===== src/rtl/bin2bcd_pkg.sv =====
// Shared widths, FSM state encoding and the dash-position helper for the
// sequential binary-to-BCD converter.
package bin2bcd_pkg;
  localparam int DATA_W = 16;
  localparam int N_DIG  = 5;
  localparam int BCD_W  = 4 * N_DIG;
  localparam int DASH_W = N_DIG + 1;
  localparam int CNT_W  = 4;
  localparam logic [CNT_W-1:0] ITER_LAST = 4'd15;

  typedef enum logic [1:0] {IDLE, LOAD, SHIFT, DONE} state_e;

  // '-' goes one display left of the most significant nonzero digit.
  function automatic logic [DASH_W-1:0] dash_of(input logic [BCD_W-1:0] bcd,
                                                input logic             neg);
    logic [DASH_W-1:0] d;
    int k;
    d = '0;
    k = 0;
    for (int i = 0; i < N_DIG; i++)
      if (bcd[4*i +: 4] != 4'd0) k = i + 1;
    if (neg) d = {{(DASH_W-1){1'b0}}, 1'b1} << k;
    return d;
  endfunction
endpackage


===== src/rtl/bin2bcd_seq_add3.sv =====
// Double-dabble correction cell: a digit of 5 or more gets +3 before the shift.
module bcd_add3 (
  input  logic [3:0] d_i,
  output logic [3:0] q_o
);
  assign q_o = (d_i >= 4'd5) ? d_i + 4'd3 : d_i;
endmodule


===== src/rtl/bin2bcd_seq.sv =====
// Sequential 16-bit binary to 5-digit BCD converter with display dash vector.
// Define BIN2BCD_SIGNED_EN to treat value as two's complement (neg/dash live).
module bin2bcd_seq
  import bin2bcd_pkg::*;
(
  input  logic              clk_i,
  input  logic              rst_i,
  input  logic              start_i,
  input  logic [DATA_W-1:0] value_i,
  output logic              busy_o,
  output logic              done_o,
  output logic [BCD_W-1:0]  bcd_o,
  output logic              neg_o,
  output logic [DASH_W-1:0] dash_o
);
  state_e             state_q, state_d;
  logic [CNT_W-1:0]   cnt_q, cnt_d;
  logic [DATA_W-1:0]  val_q, val_d;
  logic [DATA_W-1:0]  mag_q, mag_d;
  logic [BCD_W-1:0]   acc_q, acc_d;
  logic               sgn_q, sgn_d;
  logic               busy_q, busy_d;
  logic               done_q, done_d;
  logic [BCD_W-1:0]   bcd_q, bcd_d;
  logic               neg_q, neg_d;
  logic [DASH_W-1:0]  dash_q, dash_d;

  logic [BCD_W-1:0]   acc_fix;
  logic [BCD_W-1:0]   acc_sh;
  logic               load_sgn;
  logic [DATA_W-1:0]  load_mag;

  for (genvar g = 0; g < N_DIG; g++) begin : g_dig
    bcd_add3 u_add3 (.d_i(acc_q[4*g +: 4]), .q_o(acc_fix[4*g +: 4]));
  end

  assign acc_sh = {acc_fix[BCD_W-2:0], mag_q[DATA_W-1]};

`ifdef BIN2BCD_SIGNED_EN
  // Two's-complement negate; 0x8000 maps onto itself, which reads as 32768 unsigned.
  assign load_sgn = val_q[DATA_W-1];
  assign load_mag = load_sgn ? (~val_q) + DATA_W'(1) : val_q;
`else
  assign load_sgn = 1'b0;
  assign load_mag = val_q;
`endif

  always_comb begin
    state_d = state_q;
    cnt_d   = cnt_q;
    val_d   = val_q;
    mag_d   = mag_q;
    acc_d   = acc_q;
    sgn_d   = sgn_q;
    bcd_d   = bcd_q;
    neg_d   = neg_q;
    dash_d  = dash_q;
    case (state_q)
      IDLE: if (start_i) begin
        val_d   = value_i;
        state_d = LOAD;
      end
      LOAD: begin
        sgn_d   = load_sgn;
        mag_d   = load_mag;
        acc_d   = '0;
        cnt_d   = '0;
        state_d = SHIFT;
      end
      SHIFT: begin
        acc_d = acc_sh;
        mag_d = {mag_q[DATA_W-2:0], 1'b0};
        cnt_d = cnt_q + 1'b1;
        // Result registers load on the way into DONE so they are visible with done.
        if (cnt_q == ITER_LAST) begin
          cnt_d   = '0;
          bcd_d   = acc_sh;
          neg_d   = sgn_q;
          dash_d  = dash_of(acc_sh, sgn_q);
          state_d = DONE;
        end
      end
      DONE:    state_d = IDLE;
      default: state_d = IDLE;
    endcase
    busy_d = (state_d == LOAD) || (state_d == SHIFT);
    done_d = (state_d == DONE);
  end

  always_ff @(posedge clk_i) begin
    if (rst_i) begin
      state_q <= IDLE;
      cnt_q   <= '0;
      val_q   <= '0;
      mag_q   <= '0;
      acc_q   <= '0;
      sgn_q   <= 1'b0;
      busy_q  <= 1'b0;
      done_q  <= 1'b0;
      bcd_q   <= '0;
      neg_q   <= 1'b0;
      dash_q  <= '0;
    end else begin
      state_q <= state_d;
      cnt_q   <= cnt_d;
      val_q   <= val_d;
      mag_q   <= mag_d;
      acc_q   <= acc_d;
      sgn_q   <= sgn_d;
      busy_q  <= busy_d;
      done_q  <= done_d;
      bcd_q   <= bcd_d;
      neg_q   <= neg_d;
      dash_q  <= dash_d;
    end
  end

  assign busy_o = busy_q;
  assign done_o = done_q;
  assign bcd_o  = bcd_q;
  assign neg_o  = neg_q;
  assign dash_o = dash_q;
endmodule


===== config.mk =====
export PLATFORM = asap7
export DESIGN_NAME = bin2bcd_seq
export DESIGN_NICKNAME = d
export VERILOG_FILES = /design/src/rtl/bin2bcd_pkg.sv /design/src/rtl/bin2bcd_seq_add3.sv /design/src/rtl/bin2bcd_seq.sv
export SDC_FILE = /design/constraint.sdc
export NUM_CORES = 1
export LEC_CHECK = 0
export BUFFER_PORTS_ARGS = -buffer_cell BUFx4_ASAP7_75t_R
export CORE_MARGIN = 1
export CORE_UTILIZATION = 35
export CORNER = TC
export DETAILED_ROUTE_END_ITERATION = 7
export MAX_ROUTING_LAYER = M5
export SLEW_MARGIN = 15
export SYNTH_ARGS = -nofsm -noshare
export SYNTH_HDL_FRONTEND = slang
export SYNTH_SLANG_ARGS = --single-unit

===== constraint.sdc =====
# times in ps, capacitances in fF
create_clock -name clk_i -period 325 [get_ports clk_i]
set_input_delay 16.25 -clock clk_i [delete_from_list [all_inputs] [get_ports clk_i]]
set_output_delay 16.25 -clock clk_i [all_outputs]
set_load 2 [all_outputs]

==> results of run 1 <==
## cell families (layout without fill, tap and decap cells)
kind of cell,Yosys count,after routing
xor+xnor,6,6
other cells,1,7
buf+inv,80,122
compound gates,147,147
simple gates,121,121
flops,80,80
## cell type report
cell class | instances | share of cell area [%]
clock buffers | 14 | 2.95
clock inverters | 2 | 0.264
inverters | 37 | 2.44
multi-input cells | 274 | 44.8
flip-flops and latches | 80 | 35.2
well taps | 94 | 4.14
tie cells | 7 | 0.462
repair buffers | 69 | 9.71
## sequential cells by signal (all words and copies together), names as in the netlist
| register | flops |
|---|---|
| mag_q | 16 |
| done_o | 1 |
| cnt_q | 4 |
| state_q | 2 |
| acc_q | 20 |
| busy_o | 1 |
| load_mag | 16 |
| bcd_o | 20 |
## metrics by stage
step,cell area (sq um),util [%],cells
global route,66.2,40.8,577
floorplan,58.3,-,441
finish,66.2,40.8,577
global placement,62.9,38.7,544
detailed placement,62.9,38.7,544
CTS,66.2,40.8,577
## tightest hold or removal path, cell delays in order
cell                 delay [ps]
BUFx2_ASAP7_75t_R            15
BUFx4_ASAP7_75t_R            24
OA211x2_ASAP7_75t_R          30
## synth_stat cells
library cell	instances	area share, %
DFFHQNx1_ASAP7_75t_R	80	40
OR2x2_ASAP7_75t_R	40	6.0
OA211x2_ASAP7_75t_R	38	7.6
INVx1_ASAP7_75t_R	37	2.8
BUFx2_ASAP7_75t_R	36	4.5
NAND2x1_ASAP7_75t_R	36	5.4
OA21x2_ASAP7_75t_R	28	4.9
AO21x1_ASAP7_75t_R	26	3.9
AOI211x1_ASAP7_75t_R	22	6.6
AOI21x1_ASAP7_75t_R	17	3.4
OR3x1_ASAP7_75t_R	14	2.1
OAI22x1_ASAP7_75t_R	12	3.0
AND2x2_ASAP7_75t_R	10	1.5
AND3x1_ASAP7_75t_R	10	1.5
BUFx3_ASAP7_75t_R	5	0.75
NOR2x1_ASAP7_75t_R	5	0.75
XNOR2x2_ASAP7_75t_R	5	1.4
NAND3x1_ASAP7_75t_R	4	1.1
OAI21x1_ASAP7_75t_R	3	0.60
AND5x2_ASAP7_75t_R	1	0.50
AO22x1_ASAP7_75t_R	1	0.23
BUFx4f_ASAP7_75t_R	1	0.20
BUFx6f_ASAP7_75t_R	1	0.25
OR4x1_ASAP7_75t_R	1	0.18
TIELOx1_ASAP7_75t_R	1	0.075
XOR2x2_ASAP7_75t_R	1	0.28
## metal layers
layer	up-vias	wire, um
M4	26	61
M6	0	0
M2	2033	432
M5	0	24
M3	127	485
M1	1559	-
M7	-	0
## report_power, final
group / internal [mW] / switching (mW)
sequential: 0.310 / 0.00974
clock: 0.118 / 0.104
combinational: 0.0452 / 0.0460
total: 0.473 / 0.159
## final timing paths
check	end	cells past startpoint
worst min-delay path	load_mag[14]	3
worst max-delay path	busy_o	5
worst max register to register	busy_o	5
worst min register to register	bcd_o[3]	1
==> impl_metrics.json, run 1 <==
{
  "layout.cells.most_common": "DFFHQNx1_ASAP7_75t_R",
  "min-delay-path-class": "in -> reg",
  "path_cells": "OR3x1 > OR4x1 > BUFx3 > NAND2x1 > AOI21x1",
  "crit_family": "simple AND/OR/NAND/NOR gates",
  "numClockSinks": 80,
  "cts.clk_slew.worst_paths_ps": 25,
  "drc": 0,
  "clockBufferDepth": 2,
  "pin_count_of_the_biggest_net_entering_global_routing": 36,
  "area_growth_pct": 14.2,
  "postCtsResizedCells": 0,
  "synth.yosys.seq_area_share_pct": 40.2,
  "startpoint": "cnt_q[0]",
  "cts.htree.levels": 3,
  "finClkSkew_ps": 4.01,
  "grt_pass1_wl_um": 1690,
  "num_vias": 3745,
  "grt_util_m2_pct": 12.9,
  "cts-hold-fix-buffers": 17,
  "synthSimpleGateAreaFrac_pct": 19.1,
  "timing.critical_path.required_ps": 384,
  "endpoints_failing_hold": 0,
  "drv.max_cap_violation_count": 0,
  "die_x_um": 14.9,
  "setup_total_negative_slack_ps": 0,
  "clock_buffer_count_from_cts": 9,
  "synth_seq_cells": 80,
  "power_mw": 0.632,
  "post_route_cells_drive_above_1_share_pct": 43.1,
  "yosys.area_share.adder_pct": 0,
  "hold_path.startpoint": "value_i[14]",
  "route.final.wire_length_um": 1000,
  "clock_latency_ps": 64,
  "placement_rows": 47,
  "cellLeakagePower_nw": 62.8,
  "groute.usage.overall_pct": 7.51,
  "whs_ps": 5.30,
  "use_m4_pct": 2.27,
  "first_iter_violations": 122,
  "m3_usage_grt_pct": 11.3,
  "synth_comb_area_leader": "compound AO/OA/AOI/OAI gates",
  "initial_utilization_pct": 35.7,
  "path_buf_inv": 1,
  "num_antenna_cells": 0,
  "critical_path_class": "reg -> reg",
  "finalWeightedCongestion": 0.559,
  "grt_pass1_vias": 3641,
  "gr-max-usage-layer": "M2",
  "worst-endpoint-arrival_ps": 334,
  "postLayoutSetupSlackWorst_ps": 49.9,
  "maximum_fanout_encountered_on_the_critical_timing_path": 14,
  "status": "finished clean",
  "nNetsFinal": 497,
  "end_kind": "register",
  "final_max_slew_viol_count": 0,
  "detail_route.first_pass.iterations": 3,
  "yosys.area_share.xor_xnor_pct": 1.66,
  "cts_setup_buffers": 0,
  "synth_cells": 435,
  "worst_ir_drop_vdd_mv": 2.58,
  "portBuffers": 40,
  "cts_tree": "built",
  "syn_area_sq_um": 58.0,
  "worst-r2r-setup-slack_ps": 50,
  "synth_compound_gate_area_share_pct": 30.4,
  "max_freq_mhz": 3640,
  "ys_types": 26,
  "dp_hpwl_um": 672,
  "worst_slack_at_placement_ps": 54.9,
  "number_of_primary_i_o_pins": 48,
  "avgSynthCellArea_sq_um": 0.133,
  "grt-ovfl-total": 0,
  "die_area_sq_um": 221,
  "sequential_cell_area_sq_um": 23.3,
  "slowest_cell_on_crit_path": "OR4x1_ASAP7_75t_R",
  "grt_setup_unrepaired": "false",
  "nFillCells": 798,
  "multi_input_area_sq_um": 29.7,
  "slew_at_the_pin_with_the_worst_max_slew_slack_ps": 125,
  "synth-warning-count": 1,
  "detail_route.vias_per_cell": 6.49,
  "die_y_um": 14.9,
  "max-slew-margin-rel_pct": 61.0,
  "critPathMaxStageDelay_ps": 80,
  "antenna_left": 0,
  "finalWorstPathRequiredPeriod_ps": 275,
  "fin_crit_sh_pct": 84.6,
  "setup-violations-final": 0,
  "timing.rr.start": "cnt_q[0]",
  "ctsRootBufferMaster": "BUFx4_ASAP7_75t_R",
  "most_frequent_cells_in_the_layout": "DFFHQNx1_ASAP7_75t_R, BUFx4_ASAP7_75t_R, OR2x2_ASAP7_75t_R, OA211x2_ASAP7_75t_R, INVx1_ASAP7_75t_R",
  "start_kind": "register",
  "cellPowerDensity_mw_per_mm2": 9540,
  "core_area_sq_um": 162,
  "drt-wirelength-per-cell_um": 1.74
}
(Power assumes the default switching activity.)
==> run 2, diff against run 1 <==
- clock period: 325 -> 290 ps (I/O delays scaled with it)
==> run 2 against run 1 <==
Net effect: global-route usage is essentially flat; combinational power grew 18%; worst hold slack lost 0.34 ps; largest power group unchanged.
==> impl_metrics.json, run 2 (synthesized netlist as in run 1, its figures left out) <==
{
  "status": "finished clean",
  "critPathMaxStageDelay_ps": 72,
  "start_kind": "register",
  "cts.htree.levels": 3,
  "first_iter_violations": 79,
  "endpoints_failing_hold": 0,
  "sw_frac_of_total_pct": 24.8,
  "area_growth_pct": 16.0,
  "drc": 0,
  "most_frequent_cells_in_the_layout": "DFFHQNx1_ASAP7_75t_R, BUFx4_ASAP7_75t_R, OR2x2_ASAP7_75t_R, OA211x2_ASAP7_75t_R, INVx1_ASAP7_75t_R",
  "finalWorstPathRequiredPeriod_ps": 263,
  "clockBufferDepth": 2,
  "fin_crit_sh_pct": 90.6,
  "path_depth": 5,
  "min_path_cells": 3,
  "finClkSkew_ps": 3.89,
  "p_sw_mw": 0.172,
  "dpl_cell_area_sq_um": 63.3,
  "core_area_sq_um": 162,
  "worst_ir_drop_vdd_mv": 2.43,
  "dp_hpwl_um": 693,
  "cts.clk_slew.worst_paths_ps": 24,
  "die_y_um": 14.9,
  "die_area_sq_um": 221,
  "slowest_cell_on_crit_path": "OR4x1_ASAP7_75t_R",
  "combinationalPowerShare_pct": 15.5,
  "internal-power_mw": 0.523,
  "postCtsResizedCells": 0,
  "portBuffers": 40,
  "layout.cells.most_common": "DFFHQNx1_ASAP7_75t_R",
  "path_buf_inv": 1,
  "grt_pass1_wl_um": 1680,
  "initial_utilization_pct": 35.7,
  "die_x_um": 14.9,
  "setup-violations-final": 0,
  "slew_at_the_pin_with_the_worst_max_slew_slack_ps": 123,
  "detail_route.vias_per_cell": 6.35,
  "groute.usage.overall_pct": 7.50,
  "grt-ovfl-total": 0,
  "min-delay-path-class": "in -> reg",
  "antenna_left": 0,
  "nNetsFinal": 511,
  "max-slew-margin-rel_pct": 61.5,
  "grt_setup_unrepaired": "false",
  "clock_latency_ps": 65,
  "num_antenna_cells": 0,
  "path_cells": "OR3x1 > OR4x1 > BUFx3 > NAND2x1 > AOI21x1",
  "power.share.clock_pct": 33.1,
  "cts_setup_buffers": 0,
  "cellLeakagePower_nw": 64.0,
  "postLayoutSetupSlackWorst_ps": 27.2,
  "detail_route.first_pass.iterations": 4,
  "seqPwrFrac_pct": 51.5,
  "cellPowerDensity_mw_per_mm2": 10300,
  "critical_path_class": "reg -> reg",
  "reg2reg_depth": 5,
  "grt_pass1_vias": 3664,
  "final_max_slew_viol_count": 0,
  "worst-endpoint-arrival_ps": 321,
  "cts-hold-fix-buffers": 17,
  "nFillCells": 802,
  "crit_family": "simple AND/OR/NAND/NOR gates",
  "post_route_cells_drive_above_1_share_pct": 44.7,
  "drt-wirelength-per-cell_um": 1.70,
  "worst_slack_at_placement_ps": 31.6,
  "pin_count_of_the_biggest_net_entering_global_routing": 35,
  "cts_tree": "built",
  "route.final.wire_length_um": 1010,
  "timing.critical_path.required_ps": 348,
  "placement_rows": 47,
  "num_vias": 3753,
  "number_of_primary_i_o_pins": 48,
  "end_kind": "register",
  "ctsRootBufferMaster": "BUFx4_ASAP7_75t_R",
  "final_design_area_no_fill_sq_um": 67.3,
  "numClockSinks": 80,
  "clock_buffer_count_from_cts": 9,
  "max_freq_mhz": 3810,
  "setup_total_negative_slack_ps": 0,
  "maximum_fanout_encountered_on_the_critical_timing_path": 12,
  "drv.max_cap_violation_count": 0,
  "finalWeightedCongestion": 0.583
}
run 2: cell count changes in the layout (fill, tap and decap cells not counted), sizes merged:
cell / delta
BUF: +16
INV: -2
run 2: cell type report:
class	count	area (sq um)	area share (%)
Multi-Input combinational cell	274	29.7	44.1
Sequential cell	80	23.3	34.7
Timing Repair Buffer	83	7.63	11.3
Tap cell	94	2.74	4.08
Clock buffer	16	1.95	2.90
Inverter	37	1.62	2.41
Tie cell	7	0.306	0.455
run 2: layer usage:
metal	track usage (%)	vias to the layer above	routed length [um]
M7	-	-	0
M6	-	0	0
M5	1.82	0	24
M4	2.41	30	63
M3	11.1	109	485
M2	12.8	2027	431
M1	-	1587	-
run 2: worst paths after layout:
| kind | end | startpoint | slack [ps] |
|---|---|---|---|
| max | busy_o | cnt_q[1] | 27 |
| min | load_mag[15] | value_i[15] | 5 |
| max reg2reg | busy_o | cnt_q[1] | 27 |
| min reg2reg | bcd_o[7] | bcd_o[7] | 59 |
run 2: worst register-to-register path: cells and delay by family, from the launching register on:
family	cells	stage delay, ps
buffers and inverters	1	47
AO/OA/AOI/OAI	1	11
flip-flops	1	66
AND/OR/NAND/NOR	3	133
run 2: per-stage QoR:
stage	instances	total power, mW	utilization, %	hold slack (ps)
3_3_place_gp	548	0.473	39.0	57.7
5_1_grt	591	0.717	41.4	-0.00341
4_1_cts	581	0.698	41.0	0.293
6_report	591	0.695	41.4	4.96
3_5_place_dp	548	0.474	39.0	57.8
2_1_floorplan	441	0.459	-	33.9
run 2: power by group through the flow:
stage / combinational, mW / sequential [mW] / clock [mW]
after floorplan: 0.0879 / 0.371 / 0
after global placement: 0.101 / 0.372 / 0
after detailed placement: 0.102 / 0.372 / 0
after CTS: 0.106 / 0.358 / 0.234
after global routing: 0.113 / 0.359 / 0.245
final: 0.108 / 0.358 / 0.230
